File: config.mk
export PLATFORM = ihp-sg13g2
export DESIGN_NAME = mmio_uart_tx
export DESIGN_NICKNAME = d
export VERILOG_FILES = /design/src/rtl/jpeb_mmio_pkg.sv /design/src/rtl/sync_fifo.sv /design/src/rtl/mmio_uart_tx.sv
export SDC_FILE = /design/constraint.sdc
export NUM_CORES = 1
export LEC_CHECK = 0
export BUFFER_PORTS_ARGS = -buffer_cell sg13g2_buf_4
export CAP_MARGIN = 20
export CORE_ASPECT_RATIO = 1.1
export CORE_UTILIZATION = 40
export DETAILED_ROUTE_END_ITERATION = 8
export SLEW_MARGIN = 15
export SYNTH_ARGS = -nofsm -noshare
export SYNTH_HDL_FRONTEND = slang
export SYNTH_SLANG_ARGS = --single-unit
File: constraint.sdc
create_clock -name clk -period 1.7 [get_ports clk]
set_clock_uncertainty 0.15 [all_clocks]
set_input_delay 0.17 -clock clk [delete_from_list [all_inputs] [get_ports clk]]
set_output_delay 0.17 -clock clk [all_outputs]
set_load 0.01 [all_outputs]
File: src/rtl/jpeb_mmio_pkg.sv
// rtl/jpeb_mmio_pkg.sv - shared MMIO UART constants, FSM encoding and status layout
package jpeb_mmio_pkg;

  typedef enum logic [1:0] {
    IDLE  = 2'd0,
    START = 2'd1,
    DATA  = 2'd2,
    STOP  = 2'd3
  } uart_state_t;

  localparam logic [15:0] UART_TX_ADDR   = 16'hFFF0;
  localparam logic [15:0] UART_STAT_ADDR = 16'hFFF1;

  localparam int STAT_BUSY_BIT = 0;
  localparam int STAT_FULL_BIT = 1;
  localparam int STAT_OVF_BIT  = 2;

  // Status word as seen by the CPU; all other bits read as zero.
  function automatic logic [15:0] status_word(input logic ovf, input logic full, input logic busy);
    logic [15:0] w;
    w = '0;
    w[STAT_OVF_BIT]  = ovf;
    w[STAT_FULL_BIT] = full;
    w[STAT_BUSY_BIT] = busy;
    return w;
  endfunction

endpackage

File: src/rtl/sync_fifo.sv
// rtl/sync_fifo.sv - single-clock FIFO with registered occupancy
module sync_fifo #(
  parameter int WIDTH = 8,
  parameter int DEPTH = 16
) (
  input  logic                     clk,
  input  logic                     rst_n,
  input  logic                     push,
  input  logic                     pop,
  input  logic [WIDTH-1:0]         din,
  output logic [WIDTH-1:0]         dout,
  output logic [$clog2(DEPTH):0]   level,
  output logic                     full,
  output logic                     empty
);

  localparam int AW = $clog2(DEPTH);

  logic [WIDTH-1:0] mem [DEPTH];
  logic [AW-1:0]    wr_ptr;
  logic [AW-1:0]    rd_ptr;
  logic             do_push;
  logic             do_pop;

  assign full  = (level == (AW+1)'(DEPTH));
  assign empty = (level == '0);
  assign dout  = mem[rd_ptr];

  // A push into a full FIFO is still legal when the head leaves in the same cycle.
  assign do_pop  = pop && !empty;
  assign do_push = push && (!full || do_pop);

  // Storage array: written only, never reset.
  always_ff @(posedge clk) begin
    if (do_push) mem[wr_ptr] <= din;
  end

  // Pointers wrap naturally since DEPTH is a power of two.
  always_ff @(posedge clk or negedge rst_n) begin
    if (!rst_n) begin
      wr_ptr <= '0;
      rd_ptr <= '0;
      level  <= '0;
    end else begin
      if (do_push) wr_ptr <= wr_ptr + 1'b1;
      if (do_pop)  rd_ptr <= rd_ptr + 1'b1;
      case ({do_push, do_pop})
        2'b10:   level <= level + 1'b1;
        2'b01:   level <= level - 1'b1;
        default: level <= level;
      endcase
    end
  end

endmodule

File: src/rtl/mmio_uart_tx.sv
// rtl/mmio_uart_tx.sv - memory-mapped UART transmitter with byte FIFO and status register
module mmio_uart_tx
  import jpeb_mmio_pkg::*;
#(
  parameter int          CLKS_PER_BIT = 434,
  parameter int          FIFO_DEPTH   = 16,
  parameter logic [15:0] TX_ADDR      = UART_TX_ADDR,
  parameter logic [15:0] STAT_ADDR    = UART_STAT_ADDR
) (
  input  logic                          clk,
  input  logic                          rst_n,
  input  logic                          mem_write_en,
  input  logic [15:0]                   mem_write_addr,
  input  logic [15:0]                   mem_write_data,
  input  logic [15:0]                   mmio_rd_addr,
  output logic                          mmio_rd_hit,
  output logic [15:0]                   mmio_rd_data,
  output logic                          tx,
  output logic [$clog2(FIFO_DEPTH):0]   fifo_level
);

  localparam logic [15:0] BAUD_LAST = 16'(CLKS_PER_BIT - 1);

  uart_state_t state;
  logic [15:0] baud;
  logic [2:0]  bit_idx;
  logic [7:0]  shift;
  logic        overflow;

  logic        fifo_full;
  logic        fifo_empty;
  logic [7:0]  fifo_dout;
  logic        tx_wr;
  logic        stat_wr;
  logic        pop;
  logic        baud_done;
  logic        busy;
  logic        unused_data_hi;

  assign unused_data_hi = ^mem_write_data[15:8];

  assign tx_wr     = mem_write_en && (mem_write_addr == TX_ADDR);
  assign stat_wr   = mem_write_en && (mem_write_addr == STAT_ADDR);
  assign baud_done = (baud == BAUD_LAST);

  // The head leaves the FIFO when idle, or at the last stop-bit cycle for a gapless next frame.
  assign pop = !fifo_empty && ((state == IDLE) || ((state == STOP) && baud_done));

  assign busy         = (state != IDLE) || !fifo_empty;
  assign mmio_rd_hit  = (mmio_rd_addr == STAT_ADDR);
  assign mmio_rd_data = mmio_rd_hit ? status_word(overflow, fifo_full, busy) : 16'h0000;

  sync_fifo #(
    .WIDTH (8),
    .DEPTH (FIFO_DEPTH)
  ) u_fifo (
    .clk   (clk),
    .rst_n (rst_n),
    .push  (tx_wr),
    .pop   (pop),
    .din   (mem_write_data[7:0]),
    .dout  (fifo_dout),
    .level (fifo_level),
    .full  (fifo_full),
    .empty (fifo_empty)
  );

  // Sticky overflow: a dropped byte sets it and wins over a same-cycle clear.
  always_ff @(posedge clk or negedge rst_n) begin
    if (!rst_n) begin
      overflow <= 1'b0;
    end else if (tx_wr && fifo_full && !pop) begin
      overflow <= 1'b1;
    end else if (stat_wr) begin
      overflow <= 1'b0;
    end
  end

  // Serializer: tx is registered and updated together with each state or bit change.
  always_ff @(posedge clk or negedge rst_n) begin
    if (!rst_n) begin
      state   <= IDLE;
      tx      <= 1'b1;
      baud    <= '0;
      bit_idx <= '0;
      shift   <= '0;
    end else begin
      case (state)
        IDLE: begin
          tx <= 1'b1;
          if (!fifo_empty) begin
            state <= START;
            shift <= fifo_dout;
            tx    <= 1'b0;
            baud  <= '0;
          end
        end
        START: begin
          if (baud_done) begin
            state   <= DATA;
            tx      <= shift[0];
            baud    <= '0;
            bit_idx <= '0;
          end else begin
            baud <= baud + 1'b1;
          end
        end
        DATA: begin
          if (baud_done) begin
            baud <= '0;
            if (bit_idx == 3'd7) begin
              state <= STOP;
              tx    <= 1'b1;
            end else begin
              shift   <= shift >> 1;
              tx      <= shift[1];
              bit_idx <= bit_idx + 1'b1;
            end
          end else begin
            baud <= baud + 1'b1;
          end
        end
        STOP: begin
          if (baud_done) begin
            baud <= '0;
            if (!fifo_empty) begin
              state <= START;
              shift <= fifo_dout;
              tx    <= 1'b0;
            end else begin
              state <= IDLE;
              tx    <= 1'b1;
            end
          end else begin
            baud <= baud + 1'b1;
          end
        end
        default: begin
          state <= IDLE;
          tx    <= 1'b1;
          baud  <= '0;
        end
      endcase
    end
  end

endmodule

# Yosys cells after proc, flatten, opt, wreduce, memory -nomap -nowiden
# Memory sizes are Yosys's and may differ from the RTL's.
# Index checks and enable logic that the tools add are counted.
# W data, S select, Z words.
[classes]
n_addsub = 6
eq_ne = 17
muxes = 31
n_reduce_logical = 26
[ops]
columns = ["operator", "n"]
rows = [
  ["$eq A16 B16 Y1 const B", 3],
  ["$mux W16", 2],
  ["$mux W8", 4],
  ["$pmux W16 S2", 1],
  ["$pmux W8 S3", 1],
  ["$add A16 B1 Y16 const B", 1],
  ["$eq A16 B9 Y1 const B", 1],
  ["$mux W3", 4],
  ["$ne A2 B2 Y1 const B", 6],
  ["$mux W1", 10],
  ["$mux W2", 5],
  ["$pmux W5 S2", 1],
  ["$add A4 B1 Y4 const B", 2],
  ["$logic_and A1 B1 Y1", 8],
  ["$pmux W2 S4", 1],
  ["$reduce_and A4 Y1", 2],
  ["$reduce_bool A2 Y1", 4],
  ["$eq A2 B2 Y1 const B", 3],
  ["$pmux W3 S2", 1],
  ["$add A5 B1 Y5 const B", 1],
  ["$eq A5 B5 Y1 const B", 1],
  ["$logic_not A5 Y1", 1],
  ["$reduce_and A5 Y1", 1],
  ["$sub A5 B1 Y5 const B", 1],
  ["other kinds (10)", 15],
]
[word_totals]
regBits = 44
mem_bits_rw = 128
input_bits = 51
output_inout_bits = 23
wordCells = 90
n_memories = 1
[mem_list]
columns = ["name", "words", "word_bits", "rd", "rd_clocked_by_memory_dff", "wr", "line", "text"]
rows = [
  ["u_fifo.mem", 16, 8, 1, 0, 1, "sync_fifo.sv:19", "logic [WIDTH-1:0] mem [DEPTH];"],
]

# Depth between registers and ports, before layout
# Gate-level depths: netlist (run 1).
[logic_depth]
ltp_word = 9
mapped_depth = 9
depth_no_buf = 6

# Modules after synthesis
# From an unflattened synthesis (run 1), not the netlist that was laid out.
[unflattened]
cells_unflattened = 695
area_unflattened_um2 = 15670.7
[by_module_without_submodules]
columns = ["mod", "instances", "cells_each", "area_each_um2", "seq_area_each_um2"]
rows = [
  ["sync_fifo", 1, 483, 12306.9, 6907.4],
  ["mmio_uart_tx", 1, 212, 3363.7, 1518.7],
]

# Worst setup path before layout (run 1)
# No wires, ideal clock.
[synth_path]
path_type = "flip-flop to flip-flop"
from = "register baud[4]"
to = "memory u_fifo.mem[11][0]"
setup_ns = 0.122
t_arrival_ns = 1.316
required_time_ns = 1.428
slack_ns = 0.112
stages_incl_launch_ff = 10
n_path_buf = 3
period_less_slack_ns = 1.588
path_cell_list = "dfrbpq_1 > nand2_1 > nor4_2 > a21o_2 > buf_8 > a21oi_2 > buf_8 > nor4_2 > buf_4 > mux2_1"
[synth_via]
elab_chain_cells = 9
[synth_rtl]
columns = ["element", "line", "text"]
rows = [
  ["from (decl)", "mmio_uart_tx.sv:25", "logic [15:0] baud;"],
  ["from (signal assigned)", "mmio_uart_tx.sv:105", "baud <= baud + 1'b1;"],
  ["from (signal assigned)", "mmio_uart_tx.sv:120", "baud <= baud + 1'b1;"],
  ["from (signal assigned)", "mmio_uart_tx.sv:135", "baud <= baud + 1'b1;"],
  ["$eq A16 B9 Y1", "mmio_uart_tx.sv:44", "assign baud_done = (baud == BAUD_LAST);"],
  ["$logic_and A1 B1 Y1", "mmio_uart_tx.sv:47", "assign pop = !fifo_empty && ((state == IDLE) || ((state == STOP) && baud_done));"],
  ["$logic_or A1 B1 Y1", "mmio_uart_tx.sv:47", ""],
  ["$logic_and A1 B1 Y1", "mmio_uart_tx.sv:47", ""],
  ["$logic_and A1 B1 Y1", "sync_fifo.sv:30", "assign do_pop = pop && !empty;"],
  ["$logic_or A1 B1 Y1", "sync_fifo.sv:31", "assign do_push = push && (!full || do_pop);"],
  ["$logic_and A1 B1 Y1", "sync_fifo.sv:31", ""],
  ["$mux W1", "sync_fifo.sv:35", "if (do_push) mem[wr_ptr] <= din;"],
  ["$mux W1 (not written as such)", "sync_fifo.sv:35", ""],
  ["to (decl)", "sync_fifo.sv:19", ""],
]
# Every way passes these cells.

# Worst setup path after layout (run 1)
[layout_path]
from = "register baud[11]"
to = "memory u_fifo.mem[12][6]"
# The elaborated chain is that of the path after synthesis.

==> results by group, run 1 <==
Status
  – Outcome: finished, violations left
  – Failing checks: max-fanout violations

Power
  – Pwr/cell area: 640 mW/mm²
  – Max IR drop VDD: 23,900 µV
  – Leakage: 1310 nW

Routing
  – # DRC: 0
  – DRT Pass-1 Iters: 5
  – Vias per std cell: 5.72
  – Initial drt markers: 255
  – Detailed Route WL: 26,900 µm
  – Via count: approximately 5,600
  – Post-DR wirelength/cell: 27.6 µm
  – Number of nets with antenna violations after routing: 0

Global routing
  – Overflow after GRT: 0
  – GR Util All Layers: under 10%
  – Number of global-route vias before repair: about 6,100
  – First-pass GRT wire length: 41,200 µm
  – Initial antenna violation count: 0
  – Largest net degree at the start of global routing: 17

Critical path
  – CP peak stage delay: 0.18 ns
  – Crit path depth: 9
  – Critical Path Source Type: flop
  – FF-to-FF path depth: 9
  – Slowest CP cell: dfrbpq_2
  – Crit path DAT: 1.75 ns
  – Crit path capture: u_fifo.mem[12][6]
  – RR Startpoint: baud[11]
  – CP endpoint kind: flop
  – Crit-path max FO: 8
  – Bufs and invs on worst path: 3
  – Data required, critical path: roughly 1.8 ns
  – Crit-path leading delay family: simple AND/OR/NAND/NOR gates
  – CP Class: reg2reg
  – Worst setup startpoint: baud[11]
  – CP cell instances: or2_1 > nor4_2 > a21o_2 > a21oi_2 > buf_1 > buf_2 > nor4_2 > buf_8 > mux2_1
  – FF-to-FF setup slack: 0.05 ns
  – Cell mode on critical path: nor4_2
  – Reg2reg end: u_fifo.mem[12][6]

Place
  – Port Buf Inserts: 52
  – Dpl hpwl: ~19,000 µm
  – Post-DP Area: 0.0176 mm²
  – Gpl congestion: approximately 0.45
  – Setup WS pre-CTS: -0.0550 ns

Finish
  – Final Instance Area: 0.0196 mm²
  – Most frequent cells in the layout: dfrbpq_1 (171), mux2_1 (130), tiehi (128), buf_1 (84), buf_4 (59)
  – Layout area overhead: 26.5%
  – Final core occ: 51.3%
  – Final #Nets: 1,018
  – Share of layout cells above drive strength 1: 17.5%
  – Commonest non-fill, non-tap cell in the layout: dfrbpq_1
  – Fill cells: 2,028
  – Ant. Diodes: 0

STA
  – Worst slew pin tran: 0.282 ns
  – Final Setup Violations: 0
  – Max-fanout violation count: 1
  – Fin crit period: 1.65 ns
  – RSZ-0062 raised after global routing: true
  – Max Slew Vio Count: 0
  – Fmax: around 600 MHz
  – Crit share post-route: 97.2%
  – Final hold vios: 0
  – Relative slew slack: 88.8%
  – Worst setup margin: 0.0469 ns

Floorplan
  – Starting density of the core: 40.5%
  – I/O pin total: 74
  – Row count: between 50 and 60
  – Core Footprint: approximately 0.038 mm²
  – Die width: roughly 220 µm
  – Tapcells: 0
  – Die area: 0.0537 mm²
  – Chip height: about 240 µm

Clocking
  – Number of CTS-inserted buffers: 49
  – Clock buffer depth: 3
  – CTS clk-pin slew, worst paths: 0.03 ns
  – CTS Sinks: approximately 170
  – CTS root buf: buf_8
  – CTS tree: done
  – CTS H-tree depth: 5
  – Latest clock arrival within the worst-skew pair: 0.37 ns

Logic synthesis
  – Avg Inst Size Synth: 23.3 µm²
  – Synth cell types: 37
  – Register area share after synthesis: 54.4%
  – Synth Instances: 665
  – Post-synthesis cell area: 0.0155 mm²
  – Seq cells post-synth: 172
  – Synth Warn #: 1

Worst hold path
  – Type of the worst min-delay path: in2reg

Run
  – Maxcap violations: 0
state kept, by name, summed over array words and instances, names as in the netlist:
| name | count |
|---|---|
| state | 2 |
| bit_idx | 3 |
| shift | 8 |
| baud | 16 |
| u_fifo.wr_ptr | 4 |
| u_fifo.level | 5 |
| u_fifo.mem | 128 |
| tx | 1 |
| u_fifo.rd_ptr | 4 |
| overflow | 1 |
power breakdown:
part           switching, mW  internal [mW]
combinational          0.961           1.47
clock                   1.33           2.81
sequential             0.135           5.83
Yosys cell counts:
cell | instances | area [µm²]
buf_2 | 10 | 90.7
a21o_1 | 6 | 76.2
nor3_1 | 6 | 54.4
or4_1 | 6 | 87.1
nand2b_1 | 8 | 72.6
nand4_1 | 11 | 120
and2_1 | 9 | 81.6
dfrbpq_1 | 172 | 8430
a21o_2 | 1 | 14.5
buf_4 | 12 | 174
nor2_1 | 19 | 138
o21ai_1 | 25 | 227
nor4_1 | 4 | 43.5
nor4_2 | 13 | 283
mux4_1 | 36 | 1370
tielo | 1 | 7.26
nand2_1 | 27 | 196
and4_1 | 2 | 29.0
nand3_1 | 9 | 81.6
buf_8 | 8 | 189
or2_2 | 1 | 10.9
nor2_2 | 2 | 21.8
xor2_1 | 6 | 87.1
xnor2_1 | 11 | 160
a21oi_1 | 23 | 209
inv_1 | 26 | 142
mux2_1 | 130 | 2360
or2_1 | 2 | 18.1
tiehi | 1 | 7.26
buf_1 | 44 | 319
nor2b_1 | 6 | 54.4
a21oi_2 | 2 | 29.0
nor3_2 | 1 | 16.3
mux2_2 | 1 | 20.0
and3_1 | 2 | 25.4
a22oi_1 | 21 | 228
nand2b_2 | 1 | 14.5
worst reg2reg max path, delay by kind of cell, from the launching register on:
kind            cells  stage delay (ns)
mux                 1             0.16
buf+inv             3             0.33
flops               1             0.18
compound gates      2             0.26
simple gates        3             0.45
kinds of logic (layout without fill, tap and decap cells):
family / after synthesis / after routing / share of synthesized area (%)
flops: 172 / 172 / 54.4
xor+xnor: 17 / 17 / 1.59
compound gates: 78 / 78 / 5.06
mux: 167 / 167 / 24.2
buf+inv: 100 / 273 / 5.91
simple gates: 129 / 129 / 8.71
other cells: 2 / 141 / 0.0937
how the worst min path moves through the flow:
stage | from | to | slack, ns | cells past startpoint
after global placement | overflow | overflow | 0.12 | 2
final | mem_write_data[6] | u_fifo.mem[4][6] | 0.02 | 3
after CTS | mem_write_addr[5] | overflow | 0.007 | 5
after detailed placement | tx | tx | 0.13 | 2
after global routing | mem_write_data[6] | u_fifo.mem[10][6] | 0.01 | 3
after floorplan | mem_write_addr[0] | overflow | 0.09 | 1
cell type report:
class                           instances  area (µm²)  area share, %
Tie cell                              141        1020           5.22
Timing Repair Buffer                  186        2260           11.5
Sequential cell                       172        8430           43.0
Clock inverter                         12        65.3          0.333
Multi-Input combinational cell        391        6170           31.5
Inverter                               26         142          0.722
Clock buffer                           49        1500           7.68
layer usage:
metal | global-route usage [%] | vias up | wire length (µm)
Metal5 | 0 | - | 0
Metal1 | - | 3025 | -
Metal3 | 11.1 | 28 | 12100
Metal4 | 0 | 0 | 100
Metal2 | 16.1 | 2534 | 14700
timing repair:
action,4_1_cts,5_1_grt
hold endpoints to repair,58,0
pin swaps,6,13
setup buffers,6,12
resized for setup,6,18
hold buffers,9,0
endpoints found under the setup margin,74,98
through the flow:
stage          power (mW)  hold WS [ns]  instances  TNS, ns
2_1_floorplan        7.81        0.0915        804        0
3_3_place_gp         8.32         0.121        889   -0.393
3_5_place_dp         8.34         0.128        889   -0.653
4_1_cts              12.5       0.00707        965  -0.0169
5_1_grt              13.0        0.0145        977   -0.460
6_report             12.5        0.0210        977        0
(Power assumes the default switching activity.)
==> inputs of run 2 (changes only) <==
ABC_AREA = 1   (was default)
CORE_MARGIN = 20   (was default)
==> results by group, run 2 <==
Status
  – Outcome: finished, violations left
  – Failing checks: max-fanout violations

Logic synthesis
  – Top cell type's share of synthesized area: 53.8% (-0.64 points)
  – Synth Instances: 1,018 (+53%)
  – Count leader, synth: nand2_1
  – Seq cells post-synth: 172 (unchanged)
  – Synth Warn #: 1 (unchanged)
  – Post-synthesis cell area: 0.0157 mm² (+1.2%)
  – Avg Inst Size Synth: 15.4 µm² (-34%)
  – Cell taking the most area after synthesis: dfrbpq_1
  – Dominant synthesized flop cell: dfrbpq_1
  – Top post-synthesis cells by area: dfrbpq_1 (54%), nand2_1 (9.3%), o21ai_1 (9.2%)
  – Post-synth top cells: nand2_1 (201), dfrbpq_1 (172), o21ai_1 (159)
  – Register area share after synthesis: 53.8% (-0.64 points)
  – Synth cell types: 30 (-19%)

Power
  – Max IR drop VDD: 24,700 µV (+3.3%)
  – Pwr/cell area: 490 mW/mm² (-23%)
  – Int Pwr: 8.34 mW (-18%)
  – Sequential share of power: 55.8% (+8.2 points)
  – Switching share of power: 14.8% (-4.6 points)
  – Psw: 1.45 mW (-40%)
  – Tot Pwr: 9.78 mW (-22%)
  – Leakage: 1270 nW (-2.8%)
  – Logic pwr share: 1.8% (-18 points)
  – Clock Power Share: 42.5% (+9.4 points)

Run
  – Maxcap violations: 0 (unchanged)

Routing
  – DRT Pass-1 Iters: 4 (-1)
  – Post-DR wirelength/cell: 21.8 µm (-21%)
  – # DRC: 0 (unchanged)
  – Vias per std cell: 5.32 (-7.0%)
  – Number of nets with antenna violations after routing: 0 (unchanged)
  – Via count: 7,230 (+29%)
  – Initial drt markers: 377 (+48%)
  – Detailed Route WL: 29,600 µm (+10%)

STA
  – Max Slew Vio Count: 0 (unchanged)
  – Fmax: 629 MHz (+4.0%)
  – Final hold vios: 0 (unchanged)
  – Max-fanout violation count: 1 (unchanged)
  – Fin crit period: 1.59 ns (-0.0634 ns)
  – Final Setup Violations: 0 (unchanged)
  – Setup_tns: 0 ns (unchanged)
  – Worst slew pin tran: 0.302 ns (+0.0201 ns)
  – Worst hold slack: 0.0495 ns (+0.0286 ns)
  – Relative slew slack: 88.0% (-0.80 points)
  – RSZ-0062 raised after global routing: true
  – Crit share post-route: 93.5% (-3.7 points)

Critical path
  – FF-to-FF path depth: 15 (+6)
  – RR Startpoint: baud[8]
  – Reg2reg end: u_fifo.mem[11][6]
  – FF-to-FF setup slack: 0.11 ns (+0.06 ns)
  – CP Class: reg2reg
  – Critical Path Source Type: flop
  – CP endpoint kind: flop
  – Data required, critical path: 1.79 ns (about the same)
  – Crit-path max FO: 8 (unchanged)
  – Crit path DAT: 1.68 ns (-0.07 ns)

Place
  – Post-DP Area: 0.0179 mm² (+1.7%)
  – Port Buf Inserts: 52 (unchanged)
  – Dpl hpwl: 22,600 µm (+16%)
  – Gpl congestion: 0.479 (+6.6%)

Global routing
  – Overflow after GRT: 0 (unchanged)
  – GR Util All Layers: 6.88% (+0.17 points)
  – Largest net degree at the start of global routing: 17 (unchanged)
  – Metal2 Usage GRT: 16.5% (+0.36 points)
  – First-pass GRT wire length: 46,000 µm (+12%)
  – Metal4 usage: 0% (unchanged)
  – GR Metal3 Demand/Resource: 11.5% (+0.38 points)
  – GRT busiest layer: Metal2
  – Number of global-route vias before repair: 7,263 (+19%)
  – Initial antenna violation count: 0 (unchanged)

Worst hold path
  – Hold path start: mem_write_addr[7]
  – Hold path endpoint: overflow
  – Hold depth: 8 (+5)
  – Type of the worst min-delay path: in2reg

Clocking
  – CTS clk-pin slew, worst paths: 0.03 ns (about the same)
  – Number of CTS-inserted buffers: 49 (unchanged)
  – CTS Sinks: 172 (unchanged)
  – CTS tree: done
  – Clock buffer depth: 3 (unchanged)
  – Latest clock arrival within the worst-skew pair: 0.37 ns (about the same)
  – CTS root buf: buf_8
  – CTS H-tree depth: 5 (unchanged)

Finish
  – Layout area overhead: 27.3%
  – Final Instance Area: 0.0199 mm² (+1.8%)
  – Share of layout cells above drive strength 1: 14.9% (-2.6 points)
  – Most frequent cells in the layout: nand2_1 (198), dfrbpq_1 (164), o21ai_1 (159), tiehi (128), buf_1 (104)
  – Largest register by flop count: u_fifo.mem
  – Max FFs per register: 128 (unchanged)
  – Ant. Diodes: 0 (unchanged)
  – Final #Nets: 1,401 (+38%)
  – Final core occ: 51.9% (+0.65 points)
  – Commonest non-fill, non-tap cell in the layout: nand2_1
  – Fill cells: 2,209 (+8.9%)
  – Biggest regs: u_fifo.mem: 128 flops, baud: 16 flops, shift: 8 flops

Floorplan
  – Die area: 0.0566 mm² (+5.4%)
  – I/O pin total: 74 (unchanged)
  – Row count: 54 (unchanged)
  – Chip height: 248 µm (+2.6%)
  – Core Footprint: 0.0384 mm² (+0.51%)
  – Die width: 229 µm (+2.7%)
  – Tapcells: 0 (unchanged)
  – Starting density of the core: 40.8% (+0.27 points)
run 2: power groups by stage:
| stage | Combinational, mW | Sequential (mW) | Clock (mW) |
|---|---|---|---|
| 2_1_floorplan | 0.0681 | 5.50 | 0 |
| 3_3_place_gp | 0.152 | 5.50 | 0 |
| 3_5_place_dp | 0.153 | 5.50 | 0 |
| 4_1_cts | 0.167 | 5.45 | 4.20 |
| 5_1_grt | 0.190 | 5.45 | 4.40 |
| 6_report | 0.171 | 5.46 | 4.15 |
run 2: metal layers:
metal	part of all wire [%]	vias to the layer above	routed length, µm
Metal5	0	-	0
Metal1	-	4026	-
Metal3	45	78	13400
Metal2	52	3126	15500
Metal4	2.3	0	686
run 2: final cells by class:
| type | count | area [µm²] | share of cell area (%) |
|---|---|---|---|
| tie | 141 | 1020 | 5.13 |
| clock inverter | 12 | 65.3 | 0.328 |
| inverter | 76 | 441 | 2.21 |
| multi-input combinational | 696 | 6070 | 30.4 |
| sequential | 172 | 8440 | 42.3 |
| timing repair buffer | 214 | 2400 | 12.0 |
| clock buffer | 49 | 1500 | 7.54 |
run 2: worst max path at each step:
stage               cells after the start  slack, ns           endpoint              start
finish                                 15       0.11  u_fifo.mem[11][6]            baud[8]
global route                           16      -0.04   u_fifo.mem[8][1]            baud[8]
CTS                                    15      0.008   u_fifo.mem[0][7]            baud[8]
detailed placement                     15      -0.02   u_fifo.mem[0][7]  mem_write_addr[1]
global placement                       16       0.02   u_fifo.mem[0][3]  mem_write_addr[1]
floorplan                              16       0.17  u_fifo.mem[10][7]            baud[0]
run 2: cells by family after synthesis:
logic type / count (synthesis) / synth area share [%]
and+or+nand+nor: 456 / 24.1
AOI/OAI and AO/OA: 233 / 13.8
DFF: 172 / 53.8
buffers and inverters: 148 / 7.61
xor gates and xnor gates: 7 / 0.649
other: 2 / 0.0926
run 2: repair_timing:
action	CTS	global route
endpoints found under the setup margin	2	116
gates resized for setup	2	34
hold endpoints to repair	27	0
setup buffers	4	25
pin swaps	1	10
hold buffers	9	0
run 2: through the flow:
step	cells	setup WS [ns]
2_1_floorplan	1157	0.173
3_3_place_gp	1261	0.0204
3_5_place_dp	1261	-0.0192
4_1_cts	1335	0.00833
5_1_grt	1360	-0.0421
6_report	1360	0.110
run 2: worst max-delay path, cell delays in order, from the launching register on:
cell and delay, ns:
dfrbpq_2 0.20, inv_4 0.03, nor2_2 0.08, nand2_2 0.06
nor2_2 0.06, nand2_2 0.06, nand2_2 0.04, nand2_2 0.06
nand2_2 0.04, nand2_2 0.08, inv_4 0.06, nand2_2 0.06
nor2_2 0.14, nand2_2 0.15, buf_8 0.12, o21ai_1 0.08
